===== src/rtl/lsu_pkg.sv =====
`default_nettype none
// ============================================================================
//  Module      : lsu_pkg
//  Description : Shared definitions for the load/store write-back stage:
//                FSM state encoding, access size codes and the load
//                alignment check.
//  Revision    : 1.0 - initial release
// ============================================================================
package lsu_pkg;

    // Write-back stage states
    typedef enum logic [1:0] {
        ST_IDLE     = 2'd0,
        ST_WAIT_MEM = 2'd1,
        ST_COMMIT   = 2'd2
    } lsu_state_e;

    // Access size codes carried on EX_LS_size
    localparam logic [1:0] SIZE_B = 2'd0;
    localparam logic [1:0] SIZE_H = 2'd1;
    localparam logic [1:0] SIZE_W = 2'd2;
    localparam logic [1:0] SIZE_D = 2'd3;

    // A load is misaligned when its byte offset is not a multiple of 2^size
    function automatic logic is_misaligned(input logic [1:0] size,
                                           input logic [2:0] addr_low);
        logic mis;
        mis = 1'b0;
        case (size)
            SIZE_B:  mis = 1'b0;
            SIZE_H:  mis = addr_low[0];
            SIZE_W:  mis = |addr_low[1:0];
            default: mis = |addr_low;
        endcase
        return mis;
    endfunction

endpackage
`default_nettype wire


===== src/rtl/load_align.sv =====
`default_nettype none
// ============================================================================
//  Module      : load_align
//  Description : Combinational load data alignment. Shifts the doubleword
//                read data down to the addressed byte, truncates to the
//                access size and zero- or sign-extends to XLEN.
//  Ports       : rdata      - aligned doubleword from memory
//                addr_low   - byte offset within the doubleword
//                size       - access size code (B/H/W/D)
//                is_unsigned- 1 = zero-extend, 0 = sign-extend
//                data       - extended load result
//  Revision    : 1.0 - initial release
// ============================================================================
module load_align
    import lsu_pkg::*;
#(
    parameter int XLEN = 64
) (
    input  logic [XLEN-1:0] rdata,
    input  logic [2:0]      addr_low,
    input  logic [1:0]      size,
    input  logic            is_unsigned,
    output logic [XLEN-1:0] data
);

    logic [XLEN-1:0] shifted;
    logic            ext_bit;

    always_comb begin
        shifted = rdata >> {addr_low, 3'b000};
        ext_bit = 1'b0;
        data    = shifted;
        case (size)
            SIZE_B: begin
                ext_bit = ~is_unsigned & shifted[7];
                data    = {{(XLEN-8){ext_bit}}, shifted[7:0]};
            end
            SIZE_H: begin
                ext_bit = ~is_unsigned & shifted[15];
                data    = {{(XLEN-16){ext_bit}}, shifted[15:0]};
            end
            SIZE_W: begin
                ext_bit = ~is_unsigned & shifted[31];
                data    = {{(XLEN-32){ext_bit}}, shifted[31:0]};
            end
            default: begin
                data    = shifted;
            end
        endcase
    end

endmodule
`default_nettype wire


===== src/rtl/lsu_wb.sv =====
`default_nettype none
// ============================================================================
//  Module      : lsu_wb
//  Description : Load/store write-back stage. Accepts one op per cycle from
//                execute, waits for memory read data on aligned loads, and
//                commits one result per cycle to the register file.
//  Ports       : clk, rst          - clock, synchronous active-high reset
//                EX_LS_*           - op from execute (valid/ready handshake)
//                mem_rvalid/rdata/rerr - memory read response
//                LS_WB_reg_*, write_data - register file write-back
//                LS_EX_fwd_*       - bypass to execute (LSU_WB_BYPASS_EN only)
//  Config      : LSU_WB_BYPASS_EN  - adds the forwarding outputs
//  Revision    : 1.0 - initial release
// ============================================================================
module lsu_wb
    import lsu_pkg::*;
#(
    parameter int XLEN = 64
) (
    input  logic            clk,
    input  logic            rst,
    input  logic            EX_LS_valid,
    input  logic [4:0]      EX_LS_rd,
    input  logic            EX_LS_dest_wen,
    input  logic            EX_LS_is_load,
    input  logic [1:0]      EX_LS_size,
    input  logic            EX_LS_unsigned,
    input  logic [2:0]      EX_LS_addr_low,
    input  logic [XLEN-1:0] EX_LS_result,
    input  logic            EX_LS_trap,
    output logic            EX_LS_ready,
    input  logic            mem_rvalid,
    input  logic [XLEN-1:0] mem_rdata,
    input  logic            mem_rerr,
    output logic            LS_WB_reg_ls_valid,
    output logic            LS_WB_reg_trap_valid,
    output logic [4:0]      LS_WB_reg_rd,
    output logic            LS_WB_reg_dest_wen,
    output logic [XLEN-1:0] write_data
`ifdef LSU_WB_BYPASS_EN
    ,
    output logic            LS_EX_fwd_valid,
    output logic [4:0]      LS_EX_fwd_rd,
    output logic [XLEN-1:0] LS_EX_fwd_data
`endif
);

    lsu_state_e      state_q, state_d;
    logic [4:0]      rd_q, rd_d;
    logic            dest_wen_q, dest_wen_d;
    logic [1:0]      size_q, size_d;
    logic            unsigned_q, unsigned_d;
    logic [2:0]      addr_low_q, addr_low_d;
    logic            trap_q, trap_d;
    logic [XLEN-1:0] wdata_q, wdata_d;

    logic            accept;
    logic            misaligned;
    logic [XLEN-1:0] load_data;

    // Aligns from the captured fields so the result is registered in wdata_q
    load_align #(.XLEN(XLEN)) u_load_align (
        .rdata       (mem_rdata),
        .addr_low    (addr_low_q),
        .size        (size_q),
        .is_unsigned (unsigned_q),
        .data        (load_data)
    );

    assign EX_LS_ready = (state_q != ST_WAIT_MEM);
    assign accept      = EX_LS_valid & EX_LS_ready;
    assign misaligned  = EX_LS_is_load & is_misaligned(EX_LS_size, EX_LS_addr_low);

    always_comb begin
        state_d    = state_q;
        rd_d       = rd_q;
        dest_wen_d = dest_wen_q;
        size_d     = size_q;
        unsigned_d = unsigned_q;
        addr_low_d = addr_low_q;
        trap_d     = trap_q;
        wdata_d    = wdata_q;

        case (state_q)
            ST_WAIT_MEM: begin
                if (mem_rvalid) begin
                    wdata_d = load_data;
                    trap_d  = trap_q | mem_rerr;
                    state_d = ST_COMMIT;
                end
            end
            ST_COMMIT: begin
                state_d = ST_IDLE;
            end
            default: begin
                state_d = ST_IDLE;
            end
        endcase

        // Accept is only possible in IDLE or COMMIT, so it overrides the
        // COMMIT->IDLE transition for back-to-back ops.
        if (accept) begin
            rd_d       = EX_LS_rd;
            dest_wen_d = EX_LS_dest_wen;
            size_d     = EX_LS_size;
            unsigned_d = EX_LS_unsigned;
            addr_low_d = EX_LS_addr_low;
            if (EX_LS_trap || !EX_LS_is_load || misaligned) begin
                trap_d  = EX_LS_trap | misaligned;
                wdata_d = EX_LS_result;
                state_d = ST_COMMIT;
            end else begin
                trap_d  = 1'b0;
                state_d = ST_WAIT_MEM;
            end
        end
    end

    always_ff @(posedge clk) begin
        if (rst) begin
            state_q    <= ST_IDLE;
            rd_q       <= 5'd0;
            dest_wen_q <= 1'b0;
            size_q     <= SIZE_B;
            unsigned_q <= 1'b0;
            addr_low_q <= 3'd0;
            trap_q     <= 1'b0;
            wdata_q    <= '0;
        end else begin
            state_q    <= state_d;
            rd_q       <= rd_d;
            dest_wen_q <= dest_wen_d;
            size_q     <= size_d;
            unsigned_q <= unsigned_d;
            addr_low_q <= addr_low_d;
            trap_q     <= trap_d;
            wdata_q    <= wdata_d;
        end
    end

    // Strobes are qualified by COMMIT; rd and data simply hold between ops
    assign LS_WB_reg_ls_valid   = (state_q == ST_COMMIT);
    assign LS_WB_reg_trap_valid = (state_q == ST_COMMIT) & trap_q;
    assign LS_WB_reg_dest_wen   = (state_q == ST_COMMIT) & dest_wen_q;
    assign LS_WB_reg_rd         = rd_q;
    assign write_data           = wdata_q;

`ifdef LSU_WB_BYPASS_EN
    assign LS_EX_fwd_valid = (state_q == ST_COMMIT) & dest_wen_q & ~trap_q & (rd_q != 5'd0);
    assign LS_EX_fwd_rd    = rd_q;
    assign LS_EX_fwd_data  = wdata_q;
`endif

endmodule
`default_nettype wire


===== config.mk =====
export PLATFORM = asap7
export DESIGN_NAME = lsu_wb
export DESIGN_NICKNAME = d
export VERILOG_FILES = /design/src/rtl/lsu_pkg.sv /design/src/rtl/load_align.sv /design/src/rtl/lsu_wb.sv
export SDC_FILE = /design/constraint.sdc
export NUM_CORES = 1
export LEC_CHECK = 0
export ABC_AREA = 1
export BUFFER_PORTS_ARGS = -buffer_cell BUFx4_ASAP7_75t_R
export CORE_ASPECT_RATIO = 1.75
export CORE_MARGIN = 1.5
export CORE_UTILIZATION = 55
export CORNER = WC
export CTS_BUF_LIST = BUFx2_ASAP7_75t_R
export CTS_CLUSTER_SIZE = 10
export DETAILED_ROUTE_END_ITERATION = 10
export GPL_ROUTABILITY_DRIVEN = 0
export PLACE_DENSITY = 0.84
export SLEW_MARGIN = 0
export SYNTH_ARGS = -nofsm -noshare
export SYNTH_HDL_FRONTEND = slang
export SYNTH_SLANG_ARGS = --single-unit

===== constraint.sdc =====
# times in ps, capacitances in fF
create_clock -name clk -period 610 [get_ports clk]
set_input_delay 122 -clock clk [delete_from_list [all_inputs] [get_ports clk]]
set_output_delay 122 -clock clk [all_outputs]
set_load 2 [all_outputs]

# After elaboration in Yosys (flattened, before gate mapping)
# Index checks and enable logic that the tools add are counted.
[word_totals] register_bits=79 latchBits=0 mem_count=0 mem_bits_ro=0 ramBits=0 in_bits=147 output_inout_bits=73
[classes] reduce_logical=10 n_eq_ne=8 n_div=0 shifts=1 n_mul=0 bitwise=10 muxes=14 magnitude_cmp=0 n_addsub=0
[op_table] cell="64-bit 2-to-1 mux" count=4
[op_table] cell="64-bit one-hot mux with 3 select lines" count=1
[op_table] cell="64-bit by 6-bit >> shifter with 64-bit output" count=1
[op_table] cell="2-bit 2-to-1 mux" count=4
[op_table] cell="1-bit AND" count=7
[op_table] cell="2-bit by 1-bit == test with 1-bit output, second input constant" count=3
[op_table] cell="2-bit == test, second input constant" count=3
[op_table] cell="2-bit zero test" count=2
[op_table] cell="1-bit 2-to-1 mux" count=4
[op_table] cell="2-bit nonzero test" count=2
[op_table] cell="3-bit inequality test, second input constant" count=1
[op_table] cell="1-bit one-hot mux with 3 select lines" count=1
[op_table] cell="3-bit OR reduction" count=1
[op_table] cell="1-bit logical OR" count=2
[op_table] cell="2-bit by 1-bit inequality test with 1-bit output, second input constant" count=1
[op_table] cell="1-bit OR" count=2
[op_table] cell="2-bit AND reduction" count=1
[op_table] cell="2-bit OR reduction" count=1
[op_table] cell="1-bit zero test" count=1
[op_table] cell="1-bit NOT" count=1

# Logic depth before layout (Yosys ltp)
# Gate-level depths: netlist (run 1).
[depth] ltp_word=7 depth_mapped=11

# Cells and area by module
# Synthesis (run 1) repeated with hierarchy kept, for this count alone.
[hier_totals] hier_cells=1030 hier_area_um2=117.952
[modules_own_cells] module="lsu_wb" n_inst=1 seq_area_each_um2=23.036 cells_per_inst=583 area_per_inst_um2=70.859
[modules_own_cells] module="load_align" n_inst=1 seq_area_each_um2=0.000 cells_per_inst=447 area_per_inst_um2=47.093

# Worst setup path after synthesis (run 1)
# Ideal clock, no wire load.
[synth_path] path_type="reg-to-reg" startpoint="register addr_low_q[0]" endpoint="register wdata_q[33], in the netlist write_data[33]" t_arrival_ps=475.1 n_path_buf=1 period_less_slack_ps=505.1 setup_time_ps=30.0 path_slack_ps=104.9 stages_incl_launch_ff=11 required_time_ps=580.0 cell_sequence="DFFHQNx1 -> INVx3 -> NAND2x1 -> AOI21x1 -> OAI21x1 -> AOI21x1 -> NOR2x2 -> NAND2x2 -> NOR2x2 -> BUFx6f -> AOI21x1"
[synth_between] elab_chain_cells=7 elab_cells_between_ends=9 classes_between="1 x shift; 5 x mux; 3 x bitwise"
[synth_rtl] item="from (decl)" line_no="lsu_wb.sv:53" source="logic [2:0] addr_low_q, addr_low_d;"
[synth_rtl] item="from (signal assigned)" line_no="lsu_wb.sv:135" source="addr_low_q <= addr_low_d;"
[synth_rtl] item="64-bit by 6-bit >> shifter with 64-bit output (*)" line_no="load_align.sv:30" source="shifted = rdata >> {addr_low, 3'b000};"
[synth_rtl] item="1-bit AND (on tied branches)" line_no="load_align.sv:43, load_align.sv:35, load_align.sv:39"
[synth_rtl] item="64-bit one-hot mux with 3 select lines (*)" line_no="load_align.sv:33" source="case (size)"
[synth_rtl] item="64-bit 2-to-1 mux (*)" line_no="lsu_wb.sv:86" source="if (mem_rvalid) begin"
[synth_rtl] item="64-bit 2-to-1 mux (*)" line_no="lsu_wb.sv:84" source="case (state_q)"
[synth_rtl] item="64-bit 2-to-1 mux" line_no="lsu_wb.sv:108" source="if (EX_LS_trap || !EX_LS_is_load || misaligned) begin"
[synth_rtl] item="64-bit 2-to-1 mux (*)" line_no="lsu_wb.sv:102" source="if (accept) begin"
[synth_rtl] item="to (signal assigned)" line_no="lsu_wb.sv:137" source="wdata_q <= wdata_d;"
[synth_rtl] item="to (decl)" line_no="lsu_wb.sv:55" source="logic [XLEN-1:0] wdata_q, wdata_d;"
# Mark *: on every way between the ends. The rest lies on a longest branch, timed or not.
# A chain may end at the register's enable or synchronous reset.

# Final worst setup path (run 1)
[layout_path] startpoint="register addr_low_q[0]" endpoint="register wdata_q[18], in the netlist write_data[18]"
[layout_between] elab_chain_cells=7 elab_cells_between_ends=8 classes_between="1 x shift; 5 x mux; 2 x bitwise"
[layout_rtl] item="64-bit by 6-bit >> shifter with 64-bit output (*)" line_no="load_align.sv:30"
[layout_rtl] item="1-bit AND (on tied branches)" line_no="load_align.sv:39, load_align.sv:35"
[layout_rtl] item="64-bit one-hot mux with 3 select lines (*)" line_no="load_align.sv:33"
[layout_rtl] item="64-bit 2-to-1 mux (*)" line_no="lsu_wb.sv:86"
[layout_rtl] item="64-bit 2-to-1 mux (*)" line_no="lsu_wb.sv:84"
[layout_rtl] item="64-bit 2-to-1 mux" line_no="lsu_wb.sv:108"
[layout_rtl] item="64-bit 2-to-1 mux (*)" line_no="lsu_wb.sv:102"
# Marked as above.

==> results.sh, run 1 <==
export IMPL_vias=8020
export IMPL_grtUsagem4=0.0349
export IMPL_setup_tns_ps=0
export IMPL_yosysWarnings=1
export IMPL_synth_area_top_cells="DFFHQNx1 (24%), AOI21x1 (15%), OAI21x1 (11%)"
export IMPL_max_stage_delay_ps=128
export IMPL_synthDistinctLibCells=26
export IMPL_synth_top_area_cell="DFFHQNx1"
export IMPL_cts_tree="done"
export IMPL_rows=63
export IMPL_drt_iter0_drc=119
export IMPL_first_pass_iters=4
export IMPL_wl_per_cell_um=2.17
export IMPL_avgSynthCellArea_sq_um=0.110
export IMPL_finClkSkew_ps=12.5
export IMPL_grt_pass1_wl_mm=3.92
export IMPL_slew_violations=0
export IMPL_m3_length_mm=1.31
export IMPL_syn_inst=858
export IMPL_required_ps=689
export IMPL_ys_ff_latch=79
export IMPL_synthToLayoutAreaGrowth_pct=25.7
export IMPL_synth_top_cells_by_count="INVx1 (129), AOI21x1 (119), OAI21x1 (89)"
export IMPL_leakagePower_uw=1.46
export IMPL_die_width_um=12.9
export IMPL_path_buf_inv=2
export IMPL_cts_num_sinks=79
export IMPL_clock_latency_ps=106
export IMPL_slew_headroom=0.244
export IMPL_drt_m2_wl_um=810
export IMPL_grt_max_degree=53
export IMPL_hold_viol_final=0
export IMPL_viasPerCell=6.85
export IMPL_max_freq_ghz=1.90
export IMPL_rsz0062_at_grt="no"
export IMPL_netlist_area_sq_um=94.5
export IMPL_fin_crit_ps=525
export IMPL_worstPathArrival_ps=604
export IMPL_htreeDepth=3
export IMPL_cts_resized=0
export IMPL_critical_path_top_delay_family="compound AO/OA/AOI/OAI gates"
export IMPL_layout_drive_gt1_share=0.374
export IMPL_io_pins=220
export IMPL_path_max_fanout=46
export IMPL_fp_coreArea_sq_um=168
export IMPL_setup_viol=0
export IMPL_fillCellCount=966
export IMPL_grt_busiest_layer="M3"
export IMPL_drt_wl_total_mm=2.54
export IMPL_wl_m4_um=226
export IMPL_cts_hold_buf=0
export IMPL_antenna_cells=0
export IMPL_critical_path_class="flip-flop to flip-flop"
export IMPL_cp_common_cell="AOI21x1"
export IMPL_synth_top_area_share=0.244
export IMPL_synth_most_common_cell="INVx1"
export IMPL_cap_violations=0
export IMPL_ys_seq_area_frac=0.244
export IMPL_power_density_nw_per_um2=3050
export IMPL_ys_flop_type="DFFHQNx1"
export IMPL_design_area_sq_um=119
export IMPL_drc_errors=0
export IMPL_dpl_cell_area_sq_um=117
export IMPL_start_util=0.562
export IMPL_port_buffers=219
export IMPL_vdd_ir_drop_max_v=0.00161
export IMPL_finish_net_count=1187
export IMPL_die_y_um=20.3
export IMPL_fin_crit_sh=0.861
export IMPL_cp_slowest_cell="DFFHQNx3"
export IMPL_die_area_sq_um=263
export IMPL_grt_overflow=0
export IMPL_use_m3=0.252
export IMPL_worst_pin_slew_ps=242
export IMPL_clkTransAtPathRegs_ps=71
export IMPL_crit_chain="INVx3 -> BUFx3 -> AOI21x1 -> AND2x2 -> AO21x1 -> AOI21x1 -> OAI21x1 -> AOI21x1"
export IMPL_grt_total_usage=0.117
export IMPL_root_buffer="BUFx2"
export IMPL_status="completed"
export IMPL_cts_setup_buffers=0
export IMPL_synth_async_reset_ratio=0
export IMPL_cts_buffer_depth=2
export IMPL_ant_nets=0
export IMPL_syn_num_nets=1005
export IMPL_m2_usage=0.227
export IMPL_hp_class="primary input to flip-flop"
export IMPL_numCtsBuffers=9
export IMPL_cp_end_kind="flip-flop"
export IMPL_critPathLaunchType="flip-flop"
export IMPL_grt_pass1_vias=7485
export IMPL_post_dp_hpwl_mm=2.13
where the power goes:
| part | switching, uW | internal, uW | leakage, uW |
|---|---|---|---|
| sequential | 4.01 | 132 | 0.222 |
| combinational | 85.8 | 74.5 | 1.22 |
| clock | 47.1 | 17.6 | 0.0193 |
cells by family (layout without fill, tap and decap cells):
group / count (synthesis) / count (layout) / share of synthesized area
and+or+nand+nor: 198 / 198 / 0.187
buffers and inverters: 200 / 387 / 0.119
AOI/OAI and AO/OA: 381 / 381 / 0.450
DFF: 79 / 79 / 0.244
cells in the final DEF, fill, tap and decap left out, types with 2 or more instances in the layout:
master / Yosys / layout
AOI21x1: 119 / 119
INVx2: 2 / 5
BUFx5: 0 / 2
OR2x2: 9 / 9
DFFHQNx1: 79 / 76
INVx3: 1 / 2
OAI21x1: 89 / 89
NOR2x1: 46 / 46
DFFHQNx3: 0 / 2
AOI211x1: 2 / 2
AND2x2: 38 / 38
BUFx2: 58 / 20
BUFx6f: 4 / 3
AO21x1: 63 / 63
NAND2x2: 2 / 2
OA21x2: 75 / 75
NOR2x2: 3 / 3
INVx4: 0 / 2
OR3x1: 12 / 12
BUFx4: 2 / 219
AND3x1: 16 / 16
INVx1: 129 / 126
INVx5: 0 / 2
CKINVDCx5p33: 0 / 2
BUFx3: 3 / 4
NAND2x1: 71 / 71
AOI22x1: 31 / 31
layout make-up:
class                           instances  area [sq um]  share of cell area
Inverter                              132          5.89              0.0496
Sequential cell                        79          23.1               0.194
Clock buffer                            9         0.656             0.00552
Timing Repair Buffer                  239          24.2               0.203
Clock inverter                          7          1.08             0.00908
Tap cell                              126          3.67              0.0309
Multi-Input combinational cell        579          60.3               0.507
worst paths after layout:
kind         cells after the start  slack (ps)             end             start
max                              8          85  write_data[18]     addr_low_q[0]
min                              3          49  write_data[19]  EX_LS_result[19]
max reg2reg                      8          85  write_data[18]     addr_low_q[0]
min reg2reg                      3          94  write_data[59]    write_data[59]
worst register-to-register path: cells and delay by family, from the launching register on:
| kind | cells | stage delay, ps |
|---|---|---|
| DFF | 1 | 128 |
| buffers and inverters | 2 | 148 |
| AOI/OAI and AO/OA | 5 | 179 |
| and+or+nand+nor | 1 | 44 |
through the flow:
stage | hold slack (ps) | utilization | setup WS (ps) | std cells | total power (uW)
2_1_floorplan | 94.7 | - | 105 | 858 | 255
3_3_place_gp | 96.0 | 0.697 | 112 | 1155 | 302
3_5_place_dp | 96.8 | 0.697 | 104 | 1155 | 303
4_1_cts | 45.1 | 0.707 | 89.9 | 1171 | 363
5_1_grt | 37.2 | 0.707 | 71.2 | 1171 | 375
6_report | 49.3 | 0.707 | 84.9 | 1171 | 363
state kept, by name, summed over array words and instances, names as in the netlist:
name,flops
addr_low_q,3
write_data,64
state_q,2
size_q,2
trap_q,1
unsigned_q,1
dest_wen_q,1
LS_WB_reg_rd,5
layer usage:
metal / share of wire / vias up
M2: 0.32 / 4229
M3: 0.52 / 463
M7: 0 / -
M1: - / 3187
M5: 0.074 / 2
M4: 0.089 / 139
M6: 0 / 0
No activity file was read; power rests on OpenSTA's default activity.
==> run 2: changes to the inputs <==
--- a/config.mk
+++ b/config.mk
@@ -15,6 +15,7 @@
 export CTS_CLUSTER_SIZE = 10
 export DETAILED_ROUTE_END_ITERATION = 10
 export GPL_ROUTABILITY_DRIVEN = 0
+export GPL_TIMING_DRIVEN = 0
 export PLACE_DENSITY = 0.84
 export SLEW_MARGIN = 0
 export SYNTH_ARGS = -nofsm -noshare
==> run 2 against run 1 <==
Wire length grew 9.1%. Power grew 0.88%. Cell count grew 4.0%. Register-to-register slack lost 52 ps. Via count grew 3.9%. Critical endpoint is now write_data[60].
==> results.sh, run 2 (same netlist as run 1, synthesis figures left out) <==
export IMPL_status="completed"
export IMPL_layout_drive_gt1_share=0.396
export IMPL_drt_wl_total_mm=2.77
export IMPL_worst_pin_slew_ps=166
export IMPL_grt_overflow=0
export IMPL_antenna_cells=0
export IMPL_die_y_um=20.3
export IMPL_htreeDepth=3
export IMPL_cts_hold_buf=0
export IMPL_vdd_ir_drop_max_v=0.00177
export IMPL_rsz0062_at_grt="no"
export IMPL_clkTransAtPathRegs_ps=68
export IMPL_setup_tns_ps=0
export IMPL_start_util=0.562
export IMPL_drc_errors=0
export IMPL_cts_num_sinks=79
export IMPL_clock_latency_ps=105
export IMPL_ant_nets=0
export IMPL_critPathLaunchType="flip-flop"
export IMPL_fillCellCount=1018
export IMPL_final_common_cell="BUFx4"
export IMPL_critical_path_class="flip-flop to flip-flop"
export IMPL_ff_latch_area_sq_um=23.0
export IMPL_root_buffer="BUFx2"
export IMPL_synthToLayoutAreaGrowth_pct=29.0
export IMPL_cts_tree="done"
export IMPL_power_density_nw_per_um2=3000
export IMPL_io_pins=220
export IMPL_grt_max_degree=15
export IMPL_die_width_um=12.9
export IMPL_grt_pass1_vias=7892
export IMPL_grt_pass1_wl_mm=4.18
export IMPL_die_area_sq_um=263
export IMPL_slew_violations=0
export IMPL_numCtsBuffers=9
export IMPL_fp_coreArea_sq_um=168
export IMPL_cts_buffer_depth=2
export IMPL_first_pass_iters=4
export IMPL_max_freq_ghz=1.73
export IMPL_layout_common_cells="BUFx4 (220), INVx1 (129), AOI21x1 (119)"
export IMPL_fin_crit_sh=0.945
export IMPL_slew_headroom=0.480
export IMPL_cap_violations=0
export IMPL_hp_class="primary input to flip-flop"
export IMPL_required_ps=687
export IMPL_path_max_fanout=10
export IMPL_wl_per_cell_um=2.28
export IMPL_worstPathArrival_ps=654
export IMPL_cts_setup_buffers=0
export IMPL_port_buffers=218
export IMPL_finish_net_count=1234
export IMPL_hold_viol_final=0
export IMPL_rows=63
export IMPL_drt_iter0_drc=100
export IMPL_viasPerCell=6.84
export IMPL_setup_viol=0
export IMPL_grt_total_usage=0.127
export IMPL_finClkSkew_ps=13.4
export IMPL_total_power_uw=366
export IMPL_post_dp_hpwl_mm=2.40
export IMPL_fin_crit_ps=577
export IMPL_vias=8336
export IMPL_cts_resized=0
export IMPL_largest_reg_flops=64
export IMPL_cp_end_kind="flip-flop"
export IMPL_leakagePower_uw=1.52
export IMPL_multi_input_area_sq_um=60.3
==> run 2: worst paths after layout <==
kind | to | from | cells after the start | slack [ps]
worst max-delay path | write_data[60] | addr_low_q[0] | 10 | 33
worst min-delay path | write_data[17] | EX_LS_result[17] | 3 | 51
worst max register to register | write_data[60] | addr_low_q[0] | 10 | 33
worst min register to register | write_data[51] | write_data[51] | 3 | 94
==> run 2: power by group <==
group | switching, uW | internal [uW]
Combinational | 89.9 | 76.8
Sequential | 3.45 | 132
Clock | 44.7 | 17.5
==> run 2: cell type report <==
| type | count | area share |
|---|---|---|
| multi-input combinational | 579 | 0.494 |
| sequential | 79 | 0.189 |
| clock inverter | 6 | 0.00622 |
| clock buffer | 10 | 0.00598 |
| tap | 126 | 0.0301 |
| timing repair buffer | 218 | 0.182 |
| inverter | 132 | 0.0478 |
| buffer | 68 | 0.0442 |
==> run 2: routing by layer <==
metal  wire length, um  GRT usage
M2                 853      0.237
M4                 274     0.0381
M7                   0          0
M6                   0          0
M5                 231     0.0628
M3                1410      0.276
==> run 2: per-stage QoR <==
stage          hold WS (ps)  instance area [sq um]  std cells  utilization  setup WS [ps]
2_1_floorplan          94.7                   94.5        858            -            105
3_3_place_gp           95.7                    120       1202        0.717           58.5
3_5_place_dp           96.4                    120       1202        0.717           54.8
4_1_cts                46.7                    122       1218        0.725           40.7
5_1_grt                40.2                    122       1218        0.725           10.6
6_report               50.6                    122       1218        0.725           33.3
==> run 2: worst max-delay path, stage by stage, from the launching register on <==
cell      delay, ps
DFFHQNx1        116
INVx3            45
NAND2x1          27
AOI21x1          28
OAI21x1          24
AOI21x1          88
NOR2x2           72
NAND2x2          52
NOR2x2           29
BUFx6f           41
AOI21x1          21
==> run 3: changes to the inputs <==
--- a/config.mk
+++ b/config.mk
@@ -8,7 +8,7 @@
 export ABC_AREA = 1
 export BUFFER_PORTS_ARGS = -buffer_cell BUFx4_ASAP7_75t_R
 export CORE_ASPECT_RATIO = 1.75
-export CORE_MARGIN = 1.5
+export CORE_MARGIN = 2
 export CORE_UTILIZATION = 55
 export CORNER = WC
 export CTS_BUF_LIST = BUFx2_ASAP7_75t_R
==> constraint.sdc (replaced) <==
# times in ps, capacitances in fF
create_clock -name clk -period 650 [get_ports clk]
set_input_delay 130 -clock clk [delete_from_list [all_inputs] [get_ports clk]]
set_output_delay 130 -clock clk [all_outputs]
set_load 2 [all_outputs]
==> run 3 against run 2 <==
Worst hold slack better by 5.0 ps. Setup slack better by 44 ps. Utilization is 0.27 points higher. Register-to-register slack better by 44 ps. Via count is 0.17% lower. Clock power is 5.3% lower. Maximum frequency is 0.63% higher. Highest routed layer is now M7.
==> results.sh, run 3 (same netlist as run 1, synthesis figures left out) <==
export IMPL_status="completed"
export IMPL_power_density_nw_per_um2=2830
export IMPL_clkTransAtPathRegs_ps=72
export IMPL_critPathLaunchType="flip-flop"
export IMPL_cts_tree="done"
export IMPL_min_path_cells=3
export IMPL_cts_setup_buffers=0
export IMPL_design_area_sq_um=122
export IMPL_drt_wl_total_mm=2.96
export IMPL_final_cells=1218
export IMPL_wl_per_cell_um=2.43
export IMPL_max_stage_delay_ps=117
export IMPL_largest_reg_flops=64
export IMPL_vdd_ir_drop_max_v=0.00145
export IMPL_rows=63
export IMPL_grt_pass1_vias=7849
export IMPL_layout_common_cells="BUFx4 (220), INVx1 (129), AOI21x1 (119)"
export IMPL_io_pins=220
export IMPL_path_max_fanout=10
export IMPL_leakagePower_uw=1.52
export IMPL_hold_ws_ps=55.6
export IMPL_ant_nets=0
export IMPL_hp_class="primary input to flip-flop"
export IMPL_cap_violations=0
export IMPL_reg2reg_from="addr_low_q[0]"
export IMPL_die_y_um=21.3
export IMPL_cp_slowest_cell="DFFHQNx1"
export IMPL_r2r_setup_slack_ps=77
export IMPL_dr_max_layer_used="M7"
export IMPL_grt_overflow=0
export IMPL_final_common_cell="BUFx4"
export IMPL_min_to="write_data[8]"
export IMPL_start_util=0.566
export IMPL_total_power_uw=344
export IMPL_fin_crit_ps=573
export IMPL_cp_common_cell="AOI21x1"
export IMPL_antenna_cells=0
export IMPL_root_buffer="BUFx2"
export IMPL_cts_buffer_depth=2
export IMPL_fp_coreArea_sq_um=167
export IMPL_m3_length_mm=1.55
export IMPL_cts_hold_buf=0
export IMPL_htreeDepth=3
export IMPL_crit_path_start="addr_low_q[0]"
export IMPL_slew_violations=0
export IMPL_layout_drive_gt1_share=0.396
export IMPL_ff2ff_path_depth=10
export IMPL_rsz0062_at_grt="no"
export IMPL_cts_resized=0
export IMPL_hold_viol_final=0
export IMPL_die_area_sq_um=297
export IMPL_grt_pass1_wl_mm=4.43
export IMPL_post_dp_hpwl_mm=2.58
export IMPL_clock_latency_ps=108
export IMPL_worstPathArrival_ps=652
export IMPL_dp_cells=1202
export IMPL_cts_num_sinks=79
export IMPL_max_freq_ghz=1.75
export IMPL_crit_chain="INVx3 -> NAND2x1 -> AOI21x1 -> OAI21x1 -> AOI21x1 -> NOR2x2 -> NAND2x2 -> NOR2x2 -> BUFx6f -> AOI21x1"
export IMPL_synthToLayoutAreaGrowth_pct=28.8
export IMPL_setup_tns_ps=0
export IMPL_dpl_cell_area_sq_um=120
export IMPL_drt_m2_wl_um=874
export IMPL_wl_m4_um=351
export IMPL_viasPerCell=6.83
export IMPL_slew_headroom=0.490
export IMPL_port_buffers=218
export IMPL_numCtsBuffers=9
export IMPL_first_pass_iters=4
export IMPL_fin_crit_sh=0.882
export IMPL_die_width_um=13.9
export IMPL_drt_iter0_drc=176
export IMPL_finish_net_count=1234
export IMPL_setup_viol=0
export IMPL_drc_errors=0
export IMPL_min_from="EX_LS_result[8]"
export IMPL_required_ps=729
export IMPL_critical_path_class="flip-flop to flip-flop"
export IMPL_grt_max_degree=15
export IMPL_cp_end_kind="flip-flop"
export IMPL_r2r_end="write_data[56]"
export IMPL_grt_total_usage=0.119
export IMPL_finClkSkew_ps=14.6
export IMPL_worst_pin_slew_ps=163
export IMPL_vias=8322
## run 3: through the flow
step	setup WS, ps	utilization
2_1_floorplan	145	-
3_3_place_gp	91.3	0.721
3_5_place_dp	85.0	0.721
4_1_cts	78.3	0.728
5_1_grt	49.8	0.728
6_report	76.9	0.728
## run 3: metal layers
metal	global-route usage	up-vias
M1	-	3281
M2	0.213	4303
M3	0.264	600
M4	0.0506	134
M5	0.0439	2
M6	0.000208	2
M7	0.00321	-
## run 3: final cells by class
cell class	count	area (sq um)
clock buffers	9	0.656
repair buffers	218	22.2
plain buffers	68	5.39
clock inverters	7	0.612
multi-input cells	579	60.3
well taps	126	3.67
inverters	132	5.83
flip-flops and latches	79	23.0
fillers	1013	45.4
## run 3: power breakdown
part           internal, uW  leakage, uW  switching (uW)  total [uW]
sequential              124        0.219            3.25         127
combinational          72.1         1.28            84.6         158
clock                  15.6       0.0184            43.3        58.9
total                   212         1.52             131         344
## run 3: worst max-delay path by stage
stage / endpoint / cells after the start
detailed placement: write_data[56] / 11
floorplan: write_data[33] / 10
finish: write_data[56] / 10
global placement: write_data[58] / 11
global route: write_data[56] / 11
CTS: write_data[56] / 11
## run 3: worst max-delay path: cells and delay by family, from the launching register on
| kind | cells | cell delay [ps] |
|---|---|---|
| compound gates | 4 | 161 |
| buf+inv | 2 | 85 |
| simple gates | 4 | 176 |
| flops | 1 | 117 |
